This run uses the ASAP7 PDK with modified .lib files. The gates' delay, capacitance and power values were changed, so the results differ from those of the original ASAP7. The other PDK files (.lef, .gds, wire RC) are unchanged.

--- src/rtl/alu_pkg.sv ---
// alu_pkg: opcodes, flag bit positions, precision modes and the queued command record for the alu issue path.
package alu_pkg;
  localparam logic [2:0] OP_ADD = 3'b000;
  localparam logic [2:0] OP_SUB = 3'b001;
  localparam logic [2:0] OP_MUL = 3'b010;
  localparam logic [2:0] OP_DIV = 3'b011;
  localparam int FLG_INV = 4;
  localparam int FLG_DZ = 3;
  localparam int FLG_OF = 2;
  localparam int FLG_UF = 1;
  localparam int FLG_NX = 0;
  localparam logic MODE_SP = 1'b1;
  localparam logic MODE_HP = 1'b0;
  // Widest tag a sequencer instance may use; narrower tags are zero-extended into the record.
  localparam int TAG_MAX_W = 16;
  typedef struct packed {
    logic [31:0] op_a;
    logic [31:0] op_b;
    logic [2:0] op_code;
    logic mode_fp;
    logic round_mode;
    logic [TAG_MAX_W-1:0] tag;
  } alu_cmd_t;
endpackage

--- src/rtl/alu_cmd_fifo.sv ---
// alu_cmd_fifo: synchronous FIFO with occupancy output; the owner never pushes when full or pops when empty.
module alu_cmd_fifo #(
  parameter int DEPTH = 4,
  parameter int W = 8
) (
  input  logic clk,
  input  logic rst,
  input  logic push,
  input  logic pop,
  input  logic [W-1:0] din,
  output logic [W-1:0] dout,
  output logic [$clog2(DEPTH):0] level
);
  localparam int AW = $clog2(DEPTH);
  localparam int LW = AW + 1;
  logic [W-1:0] mem [DEPTH];
  logic [AW-1:0] wp, rp;
  assign dout = mem[rp];
  always_ff @(posedge clk)
    if (push) mem[wp] <= din;
  always_ff @(posedge clk or posedge rst)
    if (rst) begin
      wp <= '0;
      rp <= '0;
      level <= '0;
    end else begin
      wp <= wp + AW'(push);
      rp <= rp + AW'(pop);
      level <= level + LW'(push) - LW'(pop);
    end
endmodule

--- src/rtl/alu_cmd_sequencer.sv ---
// alu_cmd_sequencer: queues alu commands, runs the level-held start/valid_out handshake one op at a time
// and returns tagged results through a single-entry response slot, with sticky flags and a watchdog.
module alu_cmd_sequencer
  import alu_pkg::*;
#(
  parameter int DEPTH = 4,
  parameter int TAG_W = 4,
  parameter int TIMEOUT = 1024
) (
  input  logic clk,
  input  logic rst,
  input  logic cmd_valid,
  output logic cmd_ready,
  input  logic [31:0] cmd_op_a,
  input  logic [31:0] cmd_op_b,
  input  logic [2:0] cmd_op_code,
  input  logic cmd_mode_fp,
  input  logic cmd_round_mode,
  input  logic [TAG_W-1:0] cmd_tag,
  output logic [31:0] alu_op_a,
  output logic [31:0] alu_op_b,
  output logic [2:0] alu_op_code,
  output logic alu_mode_fp,
  output logic alu_round_mode,
  output logic alu_start,
  input  logic [31:0] alu_result,
  input  logic alu_valid_out,
  input  logic [4:0] alu_flags,
  output logic rsp_valid,
  input  logic rsp_ready,
  output logic [31:0] rsp_result,
  output logic [4:0] rsp_flags,
  output logic [TAG_W-1:0] rsp_tag,
  output logic rsp_timeout,
  output logic [4:0] sticky_flags,
  input  logic flags_clear,
  output logic [$clog2(DEPTH):0] fifo_level
);
  localparam int LW = $clog2(DEPTH) + 1;
  localparam int CW = $clog2(TIMEOUT);
  typedef enum logic [1:0] {IDLE, ISSUE, WAIT_DROP} state_t;
  state_t state, state_n;
  alu_cmd_t cmd_in, head, cur;
  logic [CW-1:0] cnt;
  logic push, pop, load, timed_out;
  logic [31:0] new_result;
  logic [4:0] new_flags;
  // Half-precision operands are cleaned on entry so the alu never sees stale upper bits.
  assign cmd_in = '{
    op_a: cmd_mode_fp == MODE_SP ? cmd_op_a : {16'h0, cmd_op_a[15:0]},
    op_b: cmd_mode_fp == MODE_SP ? cmd_op_b : {16'h0, cmd_op_b[15:0]},
    op_code: cmd_op_code,
    mode_fp: cmd_mode_fp,
    round_mode: cmd_round_mode,
    tag: TAG_MAX_W'(cmd_tag)
  };
  assign cmd_ready = fifo_level != LW'(DEPTH);
  assign push = cmd_valid && cmd_ready;
  assign alu_op_a = cur.op_a;
  assign alu_op_b = cur.op_b;
  assign alu_op_code = cur.op_code;
  assign alu_mode_fp = cur.mode_fp;
  assign alu_round_mode = cur.round_mode;
  alu_cmd_fifo #(.DEPTH(DEPTH), .W($bits(alu_cmd_t))) u_fifo (
    .clk(clk),
    .rst(rst),
    .push(push),
    .pop(pop),
    .din(cmd_in),
    .dout(head),
    .level(fifo_level)
  );
  // Issue only when the response slot is free or draining now, so a completion always has room.
  always_comb begin
    pop = state == IDLE && fifo_level != '0 && (!rsp_valid || rsp_ready);
    timed_out = state == ISSUE && !alu_valid_out && cnt == CW'(TIMEOUT - 1);
    load = (state == ISSUE && alu_valid_out) || timed_out;
    state_n = pop ? ISSUE : load ? WAIT_DROP : (state == WAIT_DROP && !alu_valid_out) ? IDLE : state;
    new_flags = timed_out ? 5'b10000 : alu_flags;
    new_result = timed_out ? 32'h0 : cur.mode_fp == MODE_SP ? alu_result : {16'h0, alu_result[15:0]};
  end
  always_ff @(posedge clk or posedge rst)
    if (rst) begin
      state <= IDLE;
      cur <= '0;
      alu_start <= 1'b0;
      cnt <= '0;
      rsp_valid <= 1'b0;
      rsp_result <= '0;
      rsp_flags <= '0;
      rsp_tag <= '0;
      rsp_timeout <= 1'b0;
      sticky_flags <= '0;
    end else begin
      state <= state_n;
      alu_start <= state_n == ISSUE;
      cnt <= state == ISSUE ? cnt + CW'(1) : '0;
      if (pop) cur <= head;
      if (load) begin
        rsp_valid <= 1'b1;
        rsp_result <= new_result;
        rsp_flags <= new_flags;
        rsp_tag <= TAG_W'(cur.tag);
        rsp_timeout <= timed_out;
      end else if (rsp_ready) rsp_valid <= 1'b0;
      sticky_flags <= (flags_clear ? 5'h0 : sticky_flags) | (load ? new_flags : 5'h0);
    end
endmodule

--- config.mk ---
export PLATFORM = asap7
export DESIGN_NAME = alu_cmd_sequencer
export DESIGN_NICKNAME = d
export VERILOG_FILES = /design/src/rtl/alu_pkg.sv /design/src/rtl/alu_cmd_fifo.sv /design/src/rtl/alu_cmd_sequencer.sv
export SDC_FILE = /design/constraint.sdc
export NUM_CORES = 1
export LEC_CHECK = 0
export BUFFER_PORTS_ARGS = -buffer_cell BUFx2_ASAP7_75t_R
export CORE_MARGIN = 1.2
export CORE_UTILIZATION = 60
export CORNER = WC
export DETAILED_ROUTE_END_ITERATION = 6
export HOLD_SLACK_MARGIN = 3.0
export PLACE_DENSITY = 0.82
export SETUP_SLACK_MARGIN = 30.0
export SYNTH_ARGS = -nofsm -noshare
export SYNTH_HDL_FRONTEND = slang
export SYNTH_HIERARCHICAL = 1
export SYNTH_MINIMUM_KEEP_SIZE = 0
export SYNTH_SLANG_ARGS = --single-unit
export WC_NLDM_LIB_FILES = /design/modified/asap7sc7p5t_AO_RVT_SS_nldm_211120.lib /design/modified/asap7sc7p5t_INVBUF_RVT_SS_nldm_220122.lib /design/modified/asap7sc7p5t_OA_RVT_SS_nldm_211120.lib /design/modified/asap7sc7p5t_SIMPLE_RVT_SS_nldm_211120.lib /design/modified/asap7sc7p5t_SEQ_RVT_SS_nldm_220123.lib
--- constraint.sdc ---
# times in ps, capacitances in fF
create_clock -name clk -period 1090 [get_ports clk]
set_input_delay 163.5 -clock clk [delete_from_list [all_inputs] [get_ports clk]]
set_output_delay 163.5 -clock clk [all_outputs]
set_load 2 [all_outputs]
--- asap7_excerpts/config.mk ---
# Excerpt of asap7/config.mk
# The design's config.mk overrides what is set with ?=.
export DONT_USE_CELLS          = *x1p*_ASAP7* *xp*_ASAP7*
export DONT_USE_CELLS          += SDF* ICG*
export MIN_ROUTING_LAYER       ?= M2
export MIN_CLK_ROUTING_LAYER   ?= M4
export MAX_ROUTING_LAYER       ?= M7
--- asap7_excerpts/tech.lef ---
# Excerpt of asap7/lef/asap7_tech_1x_201209.lef
LAYER M2
  TYPE ROUTING ;
  DIRECTION HORIZONTAL ;
  WIDTH 0.018 ;
  PITCH 0.045 0.036 ;
END M2
LAYER M3
  TYPE ROUTING ;
  DIRECTION VERTICAL ;
  PITCH 0.036 ;
  WIDTH 0.018 ;
END M3
LAYER M4
  TYPE ROUTING ;
  DIRECTION HORIZONTAL ;
  PITCH 0.048 ;
  WIDTH 0.024 ;
END M4
LAYER M5
  TYPE ROUTING ;
  DIRECTION VERTICAL ;
  PITCH 0.048 ;
  WIDTH 0.024 ;
END M5
LAYER M6
  TYPE ROUTING ;
  DIRECTION HORIZONTAL ;
  PITCH 0.064 ;
  WIDTH 0.032 ;
END M6
LAYER M7
  TYPE ROUTING ;
  DIRECTION VERTICAL ;
  PITCH 0.064 ;
  WIDTH 0.032 ;
  TYPE ROUTING ;
  DIRECTION VERTICAL ;
END M7
# Excerpt of asap7/lef/asap7sc7p5t_28_R_1x_220121a.lef
SITE asap7sc7p5t
  CLASS CORE ;
  SIZE 0.054 BY 0.270 ;
END asap7sc7p5t
--- asap7_excerpts/setRC.tcl ---
# Excerpt of asap7/setRC.tcl
# Resistance in kohm and capacitance in fF, per um of wire. Final timing uses extracted values instead.
set_layer_rc -layer M2 -resistance 4.62311E-02 -capacitance 1.84542E-01
set_layer_rc -layer M3 -resistance 3.63251E-02 -capacitance 1.53955E-01
set_layer_rc -layer M4 -resistance 2.03083E-02 -capacitance 1.89434E-01
set_layer_rc -layer M5 -resistance 1.93005E-02 -capacitance 1.71593E-01
set_layer_rc -layer M6 -resistance 1.18619E-02 -capacitance 1.76146E-01
set_layer_rc -layer M7 -resistance 1.25311E-02 -capacitance 1.47030E-01
set_wire_rc -signal -resistance 3.23151E-02 -capacitance 1.73323E-01
set_wire_rc -clock -resistance 5.13971E-02 -capacitance 1.44549E-01
--- asap7_excerpts/modified/cells.lib ---
/* modified .lib: these are not the original PDK's values */
/* Excerpt of the modified library that the flow read. Cells: for some kinds of gate, the type with
   the most total area after synthesis of run 1. Some cells of the worst setup path after synthesis
   of run 1 are included. Some of that path's arcs have their delay table, with only the index
   points near the path's slews and loads. Where several tables fit an arc's edges, the slowest sets
   its delay; tables that set no delay on this path are left out. The other tables are samples, cut
   to their first index points. Units and nominal conditions, the same in each file, are given once.
   Other cells, attributes and tables are omitted. */
/* /design/modified/asap7sc7p5t_AO_RVT_SS_nldm_211120.lib (modified) */
library (asap7sc7p5t_AO_RVT_SS_nldm_211120) {
  delay_model : table_lookup;
  capacitive_load_unit (1,ff);
  leakage_power_unit : "1pW";
  time_unit : "1ps";
  voltage_unit : "1V";
  nom_voltage : 0.63;
  lu_table_template (delay_template_7x7_x1) {
    variable_1 : input_net_transition;
    variable_2 : total_output_net_capacitance;
  }
  power_lut_template (power_template_7x7_x1) {
    variable_1 : input_transition_time;
    variable_2 : total_output_net_capacitance;
  }
  cell (AO21x1_ASAP7_75t_R) {
    area : 0.08748;
    leakage_power () {
      value : 1563.66;
    }
    pin (Y) {
      direction : output;
      function : "(A1 * A2) + (B)";
      timing () {
        related_pin : "A1";
        timing_sense : positive_unate;
        timing_type : combinational;
        cell_rise (delay_template_7x7_x1) {
          index_1 ("5, 10, 20");
          index_2 ("0.72, 1.44");
          values ( \
            "31.1536, 37.7829", \
            "32.7478, 39.381", \
            "35.8313, 42.4212" \
          );
        }
      }
      internal_power () {
        related_pin : "B";
        when : "(!A1 * !A2)";
        rise_power (power_template_7x7_x1) {
          index_1 ("5, 10");
          index_2 ("0.72, 1.44, 2.88");
          values ( \
            "0.0916498, 0.0946564, 0.0969541", \
            "0.088995, 0.0921179, 0.0946327" \
          );
        }
      }
    }
    pin (A1) {
      direction : input;
      capacitance : 0.483636;
    }
    pin (A2) {
      direction : input;
      capacitance : 0.496557;
    }
    pin (B) {
      direction : input;
      capacitance : 0.497393;
    }
  }
}
/* /design/modified/asap7sc7p5t_INVBUF_RVT_SS_nldm_220122.lib (modified) */
library (asap7sc7p5t_INVBUF_RVT_SS_nldm_211120) {
  lu_table_template (delay_template_7x7_x1) {
    variable_1 : input_net_transition;
    variable_2 : total_output_net_capacitance;
  }
  cell (BUFx2_ASAP7_75t_R) {
    area : 0.0729;
    leakage_power () {
      value : 1169.26;
    }
    pin (Y) {
      direction : output;
      function : "A";
    }
    pin (A) {
      direction : input;
      capacitance : 0.63819;
    }
  }
  cell (BUFx3_ASAP7_75t_R) {
    area : 0.08748;
    pin (Y) {
      direction : output;
      function : "A";
      timing () {
        related_pin : "A";
        timing_sense : positive_unate;
        timing_type : combinational;
        cell_fall (delay_template_7x7_x1) {
          index_1 ("10, 20");
          index_2 ("5.76, 11.52, 23.04");
          values ( \
            "48.9331, 62.7227, 88.8599", \
            "54, 67.8009, 93.9585" \
          );
        }
      }
    }
    pin (A) {
      direction : input;
      capacitance : 0.740511;
    }
  }
  cell (INVx1_ASAP7_75t_R) {
    area : 0.04374;
    leakage_power () {
      value : 572.798;
    }
    pin (Y) {
      direction : output;
      function : "!A";
    }
    pin (A) {
      direction : input;
      capacitance : 0.769759;
    }
  }
  cell (INVx2_ASAP7_75t_R) {
    area : 0.05832;
    pin (Y) {
      direction : output;
      function : "!A";
      timing () {
        related_pin : "A";
        timing_sense : negative_unate;
        timing_type : combinational;
        cell_rise (delay_template_7x7_x1) {
          index_1 ("40, 80");
          index_2 ("1.44, 2.88, 5.76, 11.52");
          values ( \
            "18.9128, 25.7825, 35.8029, 53.9565", \
            "24.9849, 34.5023, 48.6122, 69.2367" \
          );
        }
      }
    }
    pin (A) {
      direction : input;
      capacitance : 1.47545;
    }
  }
}
/* /design/modified/asap7sc7p5t_OA_RVT_SS_nldm_211120.lib (modified) */
library (asap7sc7p5t_OA_RVT_SS_nldm_211120) {
  lu_table_template (delay_template_7x7_x1) {
    variable_1 : input_net_transition;
    variable_2 : total_output_net_capacitance;
  }
  power_lut_template (power_template_7x7_x1) {
    variable_1 : input_transition_time;
    variable_2 : total_output_net_capacitance;
  }
  cell (OA21x2_ASAP7_75t_R) {
    area : 0.10206;
    leakage_power () {
      value : 2595.51;
    }
    pin (Y) {
      direction : output;
      function : "(A1 * B) + (A2 * B)";
      timing () {
        related_pin : "A1";
        timing_sense : positive_unate;
        timing_type : combinational;
        cell_rise (delay_template_7x7_x1) {
          index_1 ("5, 10, 20");
          index_2 ("1.44, 2.88");
          values ( \
            "35.3308, 42.1194", \
            "37.1222, 43.9202", \
            "41.1614, 47.9269" \
          );
        }
      }
      internal_power () {
        related_pin : "B";
        when : "(!A1 * A2)";
        rise_power (power_template_7x7_x1) {
          index_1 ("5, 10");
          index_2 ("1.44, 2.88");
          values ( \
            "0.209234, 0.218426", \
            "0.206307, 0.215174" \
          );
        }
      }
    }
    pin (A1) {
      direction : input;
      capacitance : 0.661776;
    }
    pin (A2) {
      direction : input;
      capacitance : 0.700372;
    }
    pin (B) {
      direction : input;
      capacitance : 0.685774;
    }
  }
}
/* /design/modified/asap7sc7p5t_SIMPLE_RVT_SS_nldm_211120.lib (modified) */
library (asap7sc7p5t_SIMPLE_RVT_SS_nldm_211120) {
  lu_table_template (delay_template_7x7_x1) {
    variable_1 : input_net_transition;
    variable_2 : total_output_net_capacitance;
  }
  cell (AND2x2_ASAP7_75t_R) {
    area : 0.08748;
    pin (Y) {
      direction : output;
      function : "(A * B)";
      timing () {
        related_pin : "B";
        timing_sense : positive_unate;
        timing_type : combinational;
        cell_fall (delay_template_7x7_x1) {
          index_1 ("20, 40");
          index_2 ("1.44, 2.88");
          values ( \
            "39.7761, 45.3231", \
            "48.2736, 53.7189" \
          );
        }
      }
    }
    pin (A) {
      direction : input;
      capacitance : 0.456446;
    }
    pin (B) {
      direction : input;
      capacitance : 0.500196;
    }
  }
  cell (AND4x1_ASAP7_75t_R) {
    area : 0.10206;
    leakage_power () {
      value : 996.048;
    }
    pin (Y) {
      direction : output;
      function : "(A * B * C * D)";
    }
    pin (A) {
      direction : input;
      capacitance : 0.564122;
    }
    pin (B) {
      direction : input;
      capacitance : 0.52116;
    }
    pin (C) {
      direction : input;
      capacitance : 0.517455;
    }
    pin (D) {
      direction : input;
      capacitance : 0.537011;
    }
  }
  cell (FAx1_ASAP7_75t_R) {
    area : 0.20412;
    leakage_power () {
      value : 3420.14;
    }
    pin (CON) {
      direction : output;
      function : "(!A * !B) + (!A * !CI) + (!B * !CI)";
      timing () {
        related_pin : "CI";
        timing_sense : negative_unate;
        timing_type : combinational;
        when : "(!A * B)";
        cell_rise (delay_template_7x7_x1) {
          index_1 ("40, 80");
          index_2 ("0.72, 1.44");
          values ( \
            "50.3699, 62.7535", \
            "64.6788, 79.3878" \
          );
        }
      }
    }
    pin (SN) {
      direction : output;
      function : "(A * B * !CI) + (A * !B * CI) + (!A * B * CI) + (!A * !B * !CI)";
    }
    pin (A) {
      direction : input;
      capacitance : 1.96726;
    }
    pin (B) {
      direction : input;
      capacitance : 2.15253;
    }
    pin (CI) {
      direction : input;
      capacitance : 1.63344;
    }
  }
  cell (NAND2x1_ASAP7_75t_R) {
    area : 0.08748;
    leakage_power () {
      value : 907.711;
    }
    pin (Y) {
      direction : output;
      function : "(!A) + (!B)";
      timing () {
        related_pin : "A";
        timing_sense : negative_unate;
        timing_type : combinational;
        cell_rise (delay_template_7x7_x1) {
          index_1 ("5, 10, 20");
          index_2 ("0.72, 1.44, 2.88");
          values ( \
            "19.776, 26.0467, 38.3239", \
            "21.9483, 28.2728, 40.601", \
            "26.6221, 32.9082, 45.2368" \
          );
        }
      }
    }
    pin (A) {
      direction : input;
      capacitance : 0.989642;
    }
    pin (B) {
      direction : input;
      capacitance : 0.989155;
    }
  }
  cell (NOR2x1_ASAP7_75t_R) {
    area : 0.08748;
    leakage_power () {
      value : 1474.26;
    }
    pin (Y) {
      direction : output;
      function : "(!A * !B)";
      timing () {
        related_pin : "A";
        timing_sense : negative_unate;
        timing_type : combinational;
        cell_fall (delay_template_7x7_x1) {
          index_1 ("40, 80");
          index_2 ("1.44, 2.88");
          values ( \
            "40.8167, 51.7827", \
            "55.9882, 70.8427" \
          );
        }
      }
    }
    pin (A) {
      direction : input;
      capacitance : 0.996617;
    }
    pin (B) {
      direction : input;
      capacitance : 1.01299;
    }
  }
  cell (OR3x1_ASAP7_75t_R) {
    area : 0.08748;
    pin (Y) {
      direction : output;
      function : "(A) + (B) + (C)";
      timing () {
        related_pin : "C";
        timing_sense : positive_unate;
        timing_type : combinational;
        cell_fall (delay_template_7x7_x1) {
          index_1 ("40, 80");
          index_2 ("1.44, 2.88, 5.76");
          values ( \
            "48.8188, 56.7367, 70.3933", \
            "54.2007, 62.3112, 76.0997" \
          );
        }
      }
    }
    pin (A) {
      direction : input;
      capacitance : 0.719424;
    }
    pin (B) {
      direction : input;
      capacitance : 0.669283;
    }
    pin (C) {
      direction : input;
      capacitance : 0.669965;
    }
  }
  cell (OR4x1_ASAP7_75t_R) {
    area : 0.10206;
    leakage_power () {
      value : 609.441;
    }
    pin (Y) {
      direction : output;
      function : "(A) + (B) + (C) + (D)";
    }
    pin (A) {
      direction : input;
      capacitance : 0.725724;
    }
    pin (B) {
      direction : input;
      capacitance : 0.667943;
    }
    pin (C) {
      direction : input;
      capacitance : 0.662667;
    }
    pin (D) {
      direction : input;
      capacitance : 0.687679;
    }
  }
  cell (TIEHIx1_ASAP7_75t_R) {
    area : 0.04374;
    leakage_power () {
      value : 1.33165;
    }
    pin (H) {
      direction : output;
      function : "1";
    }
  }
  cell (XNOR2x2_ASAP7_75t_R) {
    area : 0.16038;
    leakage_power () {
      value : 4001.55;
    }
    pin (Y) {
      direction : output;
      function : "(A * B) + (!A * !B)";
      timing () {
        related_pin : "B";
        timing_sense : negative_unate;
        timing_type : combinational;
        when : "!A";
        cell_fall (delay_template_7x7_x1) {
          index_1 ("40, 80, 160");
          index_2 ("1.44, 2.88, 5.76");
          values ( \
            "47.2514, 51.5689, 58.5263", \
            "53.2016, 57.4942, 64.4502", \
            "62.2025, 66.4977, 73.4279" \
          );
        }
      }
    }
    pin (A) {
      direction : input;
      capacitance : 0.902191;
    }
    pin (B) {
      direction : input;
      capacitance : 0.858791;
    }
  }
}
/* /design/modified/asap7sc7p5t_SEQ_RVT_SS_nldm_220123.lib (modified) */
library (asap7sc7p5t_SEQ_RVT_SS_nldm_220123) {
  lu_table_template (delay_template_7x7) {
    variable_1 : input_net_transition;
    variable_2 : total_output_net_capacitance;
  }
  power_lut_template (passive_power_template_7x1) {
    variable_1 : input_transition_time;
  }
  cell (DFFASRHQNx1_ASAP7_75t_R) {
    area : 0.37908;
    pin (QN) {
      direction : output;
      function : "IQN";
      timing () {
        related_pin : "CLK";
        timing_sense : non_unate;
        timing_type : rising_edge;
        cell_rise (delay_template_7x7) {
          index_1 ("5, 10, 20");
          index_2 ("2.88, 5.76, 11.52");
          values ( \
            "122.251, 150.367, 199.246", \
            "124.585, 152.701, 201.584", \
            "129.282, 157.398, 206.276" \
          );
        }
      }
    }
    pin (CLK) {
      direction : input;
      capacitance : 0.559837;
    }
    pin (D) {
      direction : input;
      capacitance : 0.680876;
    }
    pin (RESETN) {
      direction : input;
      capacitance : 0.908192;
    }
    pin (SETN) {
      direction : input;
      capacitance : 1.32407;
    }
    ff (IQN,IQNN) {
      clear : "!SETN";
      clocked_on : "CLK";
      next_state : "!D";
      preset : "!RESETN";
    }
  }
  cell (DFFHQNx1_ASAP7_75t_R) {
    area : 0.2916;
    leakage_power () {
      value : 3368.62;
    }
    pin (QN) {
      direction : output;
      function : "IQN";
    }
    pin (CLK) {
      direction : input;
      capacitance : 0.576163;
      internal_power () {
        when : "(!D * !QN)";
        fall_power (passive_power_template_7x1) {
          index_1 ("5, 10, 20");
          values ( \
            "0.446789, 0.444707, 0.440651" \
          );
        }
      }
    }
    pin (D) {
      direction : input;
      capacitance : 0.676897;
    }
    ff (IQN,IQNN) {
      clocked_on : "CLK";
      next_state : "!D";
    }
  }
}
Results with the modified .lib:
[The excerpt's cells in the synthesized netlist of run 1]
Cells by type
  DFFHQNx1: number 340, area 99.144 sq um
  DFFASRHQNx1: number 141, area 53.450 sq um
  OA21x2: number 335, area 34.190 sq um
  AO21x1: number 346, area 30.268 sq um
  BUFx2: number 261, area 19.027 sq um
  INVx1: number 392, area 17.146 sq um
  NAND2x1: number 181, area 15.834 sq um
  OR4x1: number 88, area 8.981 sq um
  AND4x1: number 85, area 8.675 sq um
  OR3x1: number 96, area 8.398 sq um
  NOR2x1: number 89, area 7.786 sq um
  AND2x2: number 38, area 3.324 sq um
  BUFx3: number 30, area 2.624 sq um
  XNOR2x2: number 6, area 0.962 sq um
  FAx1: number 1, area 0.204 sq um
  INVx2: number 2, area 0.117 sq um
  TIEHIx1: number 2, area 0.087 sq um
  other types (17): number 168, area 19.916 sq um
  total: number 2601, area 330.135 sq um

[Worst setup path after synthesis of run 1, arc by arc]
Ideal clock, no wire load.
Start of the path
  kind: flip-flop to flip-flop
  launch clock arrival: 0.0 ps
Arcs
  DFFASRHQNx1: pins CLK->QN, edges rise->rise, input transition 0.0 ps, output load 3.64 fF, cell delay 127.3 ps, output arrival 127.3 ps
  INVx1: pins A->Y, edges rise->fall, input transition 91.2 ps, output load 3.34 fF, cell delay 48.7 ps, output arrival 176.0 ps
  OR3x1: pins C->Y, edges fall->fall, input transition 53.2 ps, output load 2.50 fF, cell delay 56.5 ps, output arrival 232.5 ps
  AND2x2: pins B->Y, edges fall->fall, input transition 32.3 ps, output load 0.74 fF, cell delay 42.3 ps, output arrival 274.8 ps
  BUFx3: pins A->Y, edges fall->fall, input transition 14.4 ps, output load 8.36 fF, cell delay 57.4 ps, output arrival 332.2 ps
  INVx2: pins A->Y, edges fall->rise, input transition 47.9 ps, output load 4.49 fF, cell delay 33.6 ps, output arrival 365.7 ps
  BUFx2: pins A->Y, edges rise->rise, input transition 42.0 ps, output load 6.53 fF, cell delay 75.5 ps, output arrival 441.2 ps
  BUFx2: pins A->Y, edges rise->rise, input transition 71.6 ps, output load 6.84 fF, cell delay 87.6 ps, output arrival 528.8 ps
  NOR2x1: pins A->Y, edges rise->fall, input transition 75.6 ps, output load 1.63 fF, cell delay 56.3 ps, output arrival 585.0 ps
  FAx1: pins CI->CON, edges fall->rise, input transition 56.0 ps, output load 0.86 fF, cell delay 58.7 ps, output arrival 643.7 ps
  XNOR2x2: pins B->Y, edges rise->fall, input transition 91.3 ps, output load 0.77 fF, cell delay 52.5 ps, output arrival 696.2 ps
  XNOR2x2: pins B->Y, edges fall->rise, input transition 13.3 ps, output load 0.68 fF, cell delay 32.4 ps, output arrival 728.6 ps
At the end point
  data arrival time: 728.6 ps
  required time: 1047.6 ps
  path slack: 319.1 ps

Results with the modified .lib:
==> flow_summary_export.csv, run 1 <==
group,metric,value,unit
floorplanning,fp.dieW,24.7,microns
layout,regArea,139,sq um
sta,min_period,860,ps
detailed_routing,detail_route.first_pass.iterations,4,
floorplanning,num_rows,82,
sta,grt_setup_unrepaired,"false",
global_route,grt_pass1_wl,9840,microns
clock_tree,htree_levels,1,
critical_path,worst_path_largest_cell_delay,172,ps
clock_tree,cts.path.max_buffers,3,
clock_tree,cts_made_buffers,22,
sta,timing.final.max_slew_violations,0,
critical_path,worst-r2r-cell-count,8,
min_path,worst_hold_path.num_cells,2,
critical_path,regToRegSetupSlack,230,ps
critical_path,critical_path_buf_inv_count,1,
power_and_ir_drop,power.density_cell_area,7110,nW/um^2
detailed_routing,final_antenna_net_count,0,
global_route,gr-total-overflow,0,
clock_tree,cts_resized,0,
status,run_status,"finished, final reports clean",
global_route,grt_max_degree,101,
global_route,global_route.usage.total,12.0,%
sta,period_share,78.9,%
detailed_routing,initial_detailed_routing_violation_count,465,
detailed_routing,drc,0,
layout,n_fill_cell,2438,
critical_path,timing.rr.end,"u_fifo/level[2]$_DFF_PP0_",
clock_tree,tritoncts,"done",
detailed_routing,vias,21100,
critical_path,cell_by_cell_trace_of_the_critical_path,"OA211x2 > NAND2x1 > INVx1 > XOR2x2 > NOR2x1 > FAx1 > XNOR2x2 > XNOR2x2",
min_path,hold_path.class,"input port to flop",
layout,multi_input_comb_area,122,sq um
clock_tree,clock-sinks,433,
synth,post_synth_inst_count,2349,
sta,finalHoldViolCount,0,
sta,worst_hold_slack,9.67,ps
min_path,holdCritStartpoint,"cmd_op_a[0]",
synth,syn_area_per_cell,0.127,sq um
critical_path,worstPathMaxFanout,30,
sta,final_number_of_setup_violating_endpoints,0,
critical_path,rr_startpoint,"state[1]$_DFF_PP0_",
sta,timing_worst_slew_pin_value,275,ps
critical_path,worst-endpoint-arrival,1030,ps
detailed_routing,detail_route.vias_per_cell,7.74,
floorplanning,design.core.area,493,sq um
power_and_ir_drop,power.ir.vdd_worst,3280,uV
floorplanning,initial_utilization,60.7,%
sta,skew,23.2,ps
layout,area_growth_syn_to_layout,7.66,%
global_route,via_count_of_the_first_global_routing_pass,18900,
critical_path,cp-end-kind,"flop",
layout,final_layout_size_suffix_gt1_share,31.7,%
critical_path,critical-path-slowest-cell,"OA211x2_ASAP7_75t_R",
clock_tree,cts.root.buffer_cell,"BUFx8_ASAP7_75t_R",
critical_path,path_delay_family,"simple AND/OR/NAND/NOR gates",
min_path,min_delay_worst_endpoint,"u_fifo/mem[0][53]$_DFFE_PP_",
synth,ys.warnings.count,33,
clock_tree,clk_pin_slew_worst_paths,42,ps
critical_path,crit_required,1260,ps
critical_path,start_kind,"flop",
layout,num-nets-final,2659,
critical_path,timing.setup.critical_path_class,"flop to flop",
floorplanning,die_height,24.7,microns
sta,max_freq,1.16,GHz
detailed_routing,postRouteWirelength,6360,microns
placed_design,finalWeightedCongestion,0.568,
sta,timing.max_slew.rel_slack,14.2,%
critical_path,top_cell_by_count_worst_path,"XNOR2x2_ASAP7_75t_R",
job,cap_viol_max_count,0,
floorplanning,floorplan.io_pins,238,
synth,synthesis.area,299,sq um
floorplanning,die-area,611,sq um
detailed_routing,routed_wire_length_per_instance,2.34,microns
sta,totalNegativeSetupSlack,0,ps
power_and_ir_drop,power.leakage,3110,nW
placed_design,dp_hpwl,3940,microns
layout,num_antenna_cells,0,
placed_design,io_buffer_count,237,
clock_tree,clk_latency,210,ps
-- final cells by class --
class / count / area share [%]
timing repair buffer: 322 / 7.98
multi-input combinational: 1264 / 37.9
inverter: 358 / 4.91
tap: 164 / 1.49
tie: 141 / 1.92
clock inverter: 9 / 0.286
sequential: 433 / 43.1
clock buffer: 31 / 2.45
-- routing by layer --
layer	vias to the layer above	track usage, %	wire (microns)
M1	7902	-	-
M2	11300	29.3	2300
M3	1663	24.4	3070
M4	170	2.89	809
M5	2	2.37	177
M6	0	0	0
M7	-	0	0
-- power by group --
part | leakage (nW) | total [mW] | switching, mW | internal (mW)
combinational | 1670 | 1.22 | 0.556 | 0.663
sequential | 1320 | 0.787 | 0.100 | 0.685
clock | 113 | 0.280 | 0.152 | 0.128
-- worst max path at each step --
| stage | startpoint | end | depth (start not counted) |
|---|---|---|---|
| after detailed placement | rsp_ready | u_fifo/level[2]$_DFF_PP0_ | 9 |
| after CTS | state[1]$_DFF_PP0_ | u_fifo/level[2]$_DFF_PP0_ | 8 |
| after global placement | rsp_ready | u_fifo/level[1]$_DFF_PP0_ | 8 |
| after global routing | state[1]$_DFF_PP0_ | u_fifo/level[1]$_DFF_PP0_ | 7 |
| after floorplan | rst | alu_mode_fp$_DFFE_PP0P_ | 1 |
| final | state[1]$_DFF_PP0_ | u_fifo/level[2]$_DFF_PP0_ | 8 |
-- metrics by stage --
stage	utilization (%)	area [sq um]	setup slack (ps)	std cells	power, mW
after global placement	62.6	308	260	2627	1.99
after CTS	64.9	320	232	2705	2.28
after global routing	65.3	322	198	2722	2.35
final	65.3	322	230	2722	2.29
after floorplan	-	305	91.5	2487	1.91
after detailed placement	62.6	308	245	2627	2.01
-- sequential cells by signal (all words and copies together) (netlist names) --
signal	count
u_fifo/rp	2
state	2
rsp_result	32
alu_round_mode	1
alu_op_b	32
rsp_timeout	1
alu_start	1
sticky_flags	5
u_fifo/wp	2
rsp_valid	1
u_fifo/level	3
u_fifo/mem	292
alu_op_a	32
rsp_flags	5
rsp_tag	4
alu_op_code	3
cnt	10
alu_mode_fp	1
cur	4
-- cell usage in the layout (no fill, tap or decap), types with 84 or more instances in the layout --
cell type and count:
OA21x2_ASAP7_75t_R 299, NAND2x1_ASAP7_75t_R 157, INVx1_ASAP7_75t_R 354, OA211x2_ASAP7_75t_R 90
DFFHQNx1_ASAP7_75t_R 292, OR3x1_ASAP7_75t_R 84, TIEHIx1_ASAP7_75t_R 141, BUFx2_ASAP7_75t_R 303
AO21x1_ASAP7_75t_R 310, DFFASRHQNx1_ASAP7_75t_R 141
-- what timing repair did --
| action | CTS | global route |
|---|---|---|
| setup buffers | 0 | 0 |
| hold buffers | 38 | 15 |
| endpoints found under the hold margin | 71 | 15 |
Note: power is estimated with default switching activity, not from simulation.
==> run 2, diff against run 1 <==
==> constraint.sdc (replaced) <==
# times in ps, capacitances in fF
create_clock -name clk -period 857 [get_ports clk]
set_input_delay 128.55 -clock clk [delete_from_list [all_inputs] [get_ports clk]]
set_output_delay 128.55 -clock clk [all_outputs]
set_load 2 [all_outputs]
Results with the modified .lib:
==> run 2 against run 1 <==
Effect of this change:
- via count rose by 2.3%
- die area stayed put
- clock skew grew 0.71 ps
- largest power group unchanged
- critical path type unchanged
- the flow now finishes with violations (max-slew violations)
==> flow_summary_export.csv, run 2 (synthesized netlist as in run 1, its figures left out) <==
group,metric,value,unit
status,run_status,"finished with violations",
status,violations_in_the_final_reports,"max-slew violations",
placed_design,finalWeightedCongestion,0.570,
global_route,grt_pass1_wl,10300,microns
detailed_routing,detail_route.first_pass.iterations,4,
layout,largest_register_ffs,292,
power_and_ir_drop,power.density_cell_area,8930,nW/um^2
sta,skew,23.9,ps
global_route,grt_max_degree,125,
clock_tree,clk_latency,212,ps
clock_tree,postCtsSetupRepairBufs,0,
critical_path,cell_by_cell_trace_of_the_critical_path,"INVx1 > OR3x1 > AND2x2 > NAND2x2 > NOR2x1 > BUFx3 > OA21x2",
layout,mostFrequentLayoutCells,"BUFx2_ASAP7_75t_R, INVx1_ASAP7_75t_R, AO21x1_ASAP7_75t_R",
layout,final_layout_size_suffix_gt1_share,34.2,%
floorplanning,initial_utilization,60.7,%
sta,grt_setup_unrepaired,"false",
detailed_routing,drt-m2-wl,2360,microns
floorplanning,die-area,611,sq um
power_and_ir_drop,total_power,2.93,mW
detailed_routing,detail_route.vias_per_cell,7.65,
layout,area_growth_syn_to_layout,9.90,%
clock_tree,cts.path.max_buffers,3,
detailed_routing,routed_wire_length_per_instance,2.36,microns
critical_path,start_kind,"flop",
clock_tree,tritoncts,"done",
detailed_routing,postRouteWirelength,6640,microns
global_route,global_route.usage.total,12.6,%
detailed_routing,initial_detailed_routing_violation_count,547,
layout,num-nets-final,2755,
clock_tree,clk_pin_slew_worst_paths,43,ps
placed_design,dp_hpwl,3880,microns
critical_path,cp-end-kind,"flop",
job,cap_viol_max_count,0,
critical_path,critical-path-slowest-cell,"BUFx3_ASAP7_75t_R",
detailed_routing,wl_m3,3290,microns
layout,layout.cells.most_common,"BUFx2_ASAP7_75t_R",
sta,period_share,86.4,%
clock_tree,clock-sinks,433,
layout,multi_input_comb_area,122,sq um
layout,max_flop_register,"u_fifo/mem",
clock_tree,cts.root.buffer_cell,"BUFx8_ASAP7_75t_R",
sta,totalNegativeSetupSlack,0,ps
detailed_routing,final_antenna_net_count,0,
critical_path,critical_path_buf_inv_count,2,
layout,num_antenna_cells,0,
layout,regArea,139,sq um
sta,final_number_of_setup_violating_endpoints,0,
detailed_routing,drc,0,
power_and_ir_drop,power.ir.vdd_worst,3410,uV
critical_path,timing.setup.critical_path_class,"flop to flop",
sta,timing_worst_slew_pin_value,408,ps
floorplanning,die_height,24.7,microns
floorplanning,floorplan.io_pins,238,
placed_design,io_buffer_count,237,
floorplanning,num_rows,82,
floorplanning,fp.dieW,24.7,microns
sta,timing.final.max_slew_violations,147,
power_and_ir_drop,power.leakage,3160,nW
critical_path,worst-endpoint-arrival,911,ps
critical_path,path_delay_family,"simple AND/OR/NAND/NOR gates",
sta,timing.max_slew.rel_slack,-27.6,%
sta,min_period,741,ps
min_path,hold_path.class,"input port to flop",
critical_path,crit_required,1027,ps
sta,finalHoldViolCount,0,
global_route,via_count_of_the_first_global_routing_pass,19500,
clock_tree,cts_resized,0,
detailed_routing,vias,21600,
sta,max_freq,1.35,GHz
global_route,gr-total-overflow,0,
clock_tree,cts_made_buffers,22,
layout,n_fill_cell,2446,
clock_tree,cts-hold-fix-buffers,136,
critical_path,worst_path_largest_cell_delay,158,ps
detailed_routing,route.m4.wl,825,microns
critical_path,worstPathMaxFanout,35,
clock_tree,htree_levels,1,
floorplanning,design.core.area,493,sq um
==> run 2: area by class of cell <==
| cell class | count | share of cell area, % |
|---|---|---|
| clock buffers | 35 | 2.61 |
| clock inverters | 5 | 0.111 |
| inverters | 358 | 4.82 |
| multi-input cells | 1264 | 37.1 |
| flip-flops and latches | 433 | 42.2 |
| well taps | 164 | 1.46 |
| tie cells | 141 | 1.88 |
| repair buffers | 418 | 9.81 |
==> run 2: layer usage <==
layer | vias to the layer above | GRT usage (%) | part of all wire [%]
M7 | - | 0 | 0
M6 | 0 | 0 | 0
M5 | 0 | 2.14 | 2.4
M4 | 172 | 2.68 | 12
M3 | 1617 | 26.6 | 50
M2 | 11700 | 30.1 | 36
M1 | 8094 | - | -
==> run 2: metrics by stage <==
stage / std cells / setup WS, ps / cell area, sq um / hold WS, ps / util [%]
floorplan: 2487 / 98.0 / 305 / 109 / -
global placement: 2634 / 155 / 309 / 113 / 62.7
detailed placement: 2634 / 142 / 309 / 113 / 62.7
CTS: 2810 / 123 / 328 / 3.18 / 66.6
global route: 2818 / 94.9 / 328 / 3.13 / 66.7
finish: 2818 / 116 / 328 / 8.91 / 66.7
==> run 2: where the power goes <==
group | total, mW | switching [mW] | internal [mW]
registers | 1.00 | 0.131 | 0.872
clock network | 0.363 | 0.191 | 0.172
logic | 1.57 | 0.712 | 0.851
total | 2.93 | 1.03 | 1.90
==> run 2: path summary, 6_finish.rpt <==
path / from / endpoint / slack [ps] / cells after the start
worst max-delay path: u_fifo/level[1]$_DFF_PP0_ / u_fifo/mem[2][47]$_DFFE_PP_ / 116 / 7
worst min-delay path: cmd_op_a[21] / u_fifo/mem[0][74]$_DFFE_PP_ / 9 / 3
worst max register to register: u_fifo/level[1]$_DFF_PP0_ / u_fifo/mem[2][47]$_DFFE_PP_ / 116 / 7
worst min register to register: rsp_flags[1]$_DFFE_PP0P_ / rsp_flags[1]$_DFFE_PP0P_ / 113 / 1
max in group asynchronous: rst / cnt[1]$_DFF_PP0_ / 566 / 4
min in group asynchronous: rst / rsp_tag[2]$_DFFE_PP0P_ / 11 / 3
==> run 2: tightest hold or removal path: cells and delay by family <==
kind                   cells  cell delay (ps)
AOI/OAI and AO/OA          1               44
and+or+nand+nor            1               43
buffers and inverters      1               34
==> run 3, diff against run 2 <==
==> constraint.sdc (replaced) <==
# times in ps, capacitances in fF
create_clock -name clk -period 850 [get_ports clk]
set_input_delay 42.5 -clock clk [delete_from_list [all_inputs] [get_ports clk]]
set_output_delay 42.5 -clock clk [all_outputs]
set_load 2 [all_outputs]
Results with the modified .lib:
==> run 3 against run 2 <==
Effect of this change:
- the flow still finishes with violations (max-slew violations)
- flip-flop and latch count unchanged
- via count is 8.1% higher
- sequential power hardly changed
- cell count grew 9.9%
- largest power group unchanged
- worst setup slack got worse by 31 ps
- critical path type unchanged
- die area unchanged
- global-route usage increased by 0.92 points
- highest routed layer is now M7
==> flow_summary_export.csv, run 3 (synthesized netlist as in run 1, its figures left out) <==
group,metric,value,unit
critical_path,crit_required,1045,ps
job,cap_viol_max_count,0,
sta,grt_setup_unrepaired,"false",
sta,timing.final.max_slew_violations,51,
detailed_routing,vias,23300,
placed_design,dp_hpwl,3930,microns
critical_path,cell_by_cell_trace_of_the_critical_path,"INVx1 > OR3x1 > AND2x2 > AND3x1 > BUFx10 > NOR2x1 > AO21x1 > BUFx2",
detailed_routing,routed_wire_length_per_instance,2.31,microns
clock_tree,cts_made_buffers,22,
power_and_ir_drop,power.density_cell_area,8700,nW/um^2
layout,final_layout_size_suffix_gt1_share,40.4,%
critical_path,critical-path-slowest-cell,"DFFASRHQNx1_ASAP7_75t_R",
power_and_ir_drop,power_frac_seq,33.5,%
status,run_status,"finished with violations",
global_route,global_route.usage.total,13.6,%
global_route,gr-total-overflow,0,
power_and_ir_drop,power.ir.vdd_worst,3740,uV
detailed_routing,drt-m2-wl,2460,microns
detailed_routing,wl_m3,3620,microns
detailed_routing,detail_route.vias_per_cell,7.53,
detailed_routing,final_antenna_net_count,0,
detailed_routing,initial_detailed_routing_violation_count,718,
floorplanning,floorplan.io_pins,238,
sta,finalHoldViolCount,0,
floorplanning,initial_utilization,60.7,%
sta,worst_hold_slack,7.72,ps
floorplanning,num_rows,82,
power_and_ir_drop,switchingPower,1.07,mW
layout,mostFrequentLayoutCells,"BUFx2_ASAP7_75t_R, INVx1_ASAP7_75t_R, AO21x1_ASAP7_75t_R",
sta,timing.max_slew.rel_slack,-16.6,%
power_and_ir_drop,comb_power_share,54.5,%
clock_tree,clk_latency,210,ps
critical_path,start_kind,"flop",
clock_tree,clk_pin_slew_worst_paths,42,ps
layout,max_flop_register,"u_fifo/mem",
power_and_ir_drop,total_power,3.03,mW
critical_path,cp-end-kind,"flop",
layout,area_growth_syn_to_layout,16.6,%
detailed_routing,detail_route.first_pass.iterations,4,
critical_path,worst-endpoint-arrival,960,ps
critical_path,critical_path.startpoint,"u_fifo/level[1]$_DFF_PP0_",
layout,n_fill_cell,2310,
min_path,hold_path.class,"input port to asynchronous set/reset pin",
clock_tree,clock-sinks,433,
sta,timing_worst_slew_pin_value,373,ps
global_route,via_count_of_the_first_global_routing_pass,21100,
global_route,grt_pass1_wl,11000,microns
sta,max_freq,1.31,GHz
power_and_ir_drop,p_int,1.96,mW
layout,layout.cells.most_common,"BUFx2_ASAP7_75t_R",
clock_tree,tritoncts,"done",
sta,final_number_of_setup_violating_endpoints,0,
floorplanning,design.core.area,493,sq um
power_and_ir_drop,switching_share,35.4,%
clock_tree,cts.root.buffer_cell,"BUFx8_ASAP7_75t_R",
critical_path,rr_startpoint,"u_fifo/level[1]$_DFF_PP0_",
floorplanning,fp.dieW,24.7,microns
sta,skew,23.1,ps
power_and_ir_drop,power.leakage,3340,nW
placed_design,finalWeightedCongestion,0.561,
power_and_ir_drop,share_clk_of_total_power,12.0,%
layout,num-nets-final,3034,
critical_path,path_delay_family,"simple AND/OR/NAND/NOR gates",
layout,largest_register_ffs,292,
clock_tree,htree_levels,1,
detailed_routing,postRouteWirelength,7160,microns
sta,min_period,765,ps
critical_path,worst_path_largest_cell_delay,157,ps
critical_path,worstPathMaxFanout,102,
sta,totalNegativeSetupSlack,0,ps
floorplanning,die_height,24.7,microns
status,violations_in_the_final_reports,"max-slew violations",
floorplanning,die-area,611,sq um
critical_path,timing.setup.critical_path_class,"flop to flop",
placed_design,io_buffer_count,237,
layout,num_antenna_cells,0,
detailed_routing,route.m4.wl,878,microns
detailed_routing,top_signal_layer_used,"M7",
detailed_routing,drc,0,
clock_tree,cts.path.max_buffers,3,
sta,period_share,90.0,%
critical_path,critical_path_buf_inv_count,3,
global_route,grt_max_degree,103,
run 3: cell count changes in the layout (fill, tap and decap cells not counted), moves of 2 or more:
cell,previous run,this run
BUFx4f_ASAP7_75t_R,7,2
INVx2_ASAP7_75t_R,2,4
BUFx2_ASAP7_75t_R,392,674
BUFx3_ASAP7_75t_R,13,9
BUFx5_ASAP7_75t_R,6,10
run 3: cell type report:
cell class                      instances  area (sq um)  share of cell area [%]
Clock buffer                           32          8.31                    2.39
Clock inverter                          8         0.496                   0.142
Inverter                              358          15.8                    4.55
Multi-Input combinational cell       1264           122                    35.0
Sequential cell                       433           139                    39.8
Tap cell                              164          4.78                    1.37
Tie cell                              141          6.17                    1.77
Timing Repair Buffer                  697          52.2                    15.0
run 3: power by group through the flow:
stage	Sequential [mW]	Combinational (mW)	Clock, mW
floorplan	1.02	1.43	0
global placement	1.03	1.53	0
detailed placement	1.03	1.54	0
CTS	1.01	1.62	0.363
global route	1.03	1.71	0.376
finish	1.02	1.65	0.364
run 3: worst reg2reg max path: stages, from the launching register on:
cell,delay [ps]
DFFASRHQNx1_ASAP7_75t_R,157
INVx1_ASAP7_75t_R,44
OR3x1_ASAP7_75t_R,34
AND2x2_ASAP7_75t_R,97
AND3x1_ASAP7_75t_R,87
BUFx10_ASAP7_75t_R,132
NOR2x1_ASAP7_75t_R,94
AO21x1_ASAP7_75t_R,58
BUFx2_ASAP7_75t_R,46
run 3: worst paths after layout:
path | end | slack [ps] | cells past startpoint
max | u_fifo/mem[0][34]$_DFFE_PP_ | 85 | 8
min | alu_op_b[6]$_DFFE_PP0P_ | 8 | 5
max reg2reg | u_fifo/mem[0][34]$_DFFE_PP_ | 85 | 8
min reg2reg | rsp_flags[2]$_DFFE_PP0P_ | 115 | 1
max in group asynchronous | alu_op_a[18]$_DFFE_PP0P_ | 546 | 6
min in group clk | u_fifo/mem[0][83]$_DFFE_PP_ | 9 | 5
run 3: per-layer routing:
| layer | vias to the layer above | global-route usage (%) |
|---|---|---|
| M1 | 8652 | - |
| M2 | 12600 | 31.2 |
| M3 | 1875 | 29.2 |
| M4 | 227 | 2.65 |
| M5 | 2 | 2.63 |
| M6 | 2 | 0 |
| M7 | - | 0.0456 |
run 3: timing repair:
item                                   in CTS  in global routing
hold buffers                              424                  1
endpoints found under the hold margin     424                  1
setup buffers                               0                  0
gates resized for setup                     0                  0
run 3: stage by stage:
step                util (%)  setup WS, ps  cells  instance area (sq um)
finish                  70.7          84.7   3097                    348
global placement        62.6           158   2632                    308
floorplan                  -          91.0   2487                    305
CTS                     70.7          95.7   3096                    348
detailed placement      62.6           157   2632                    308
global route            70.7          69.6   3097                    348
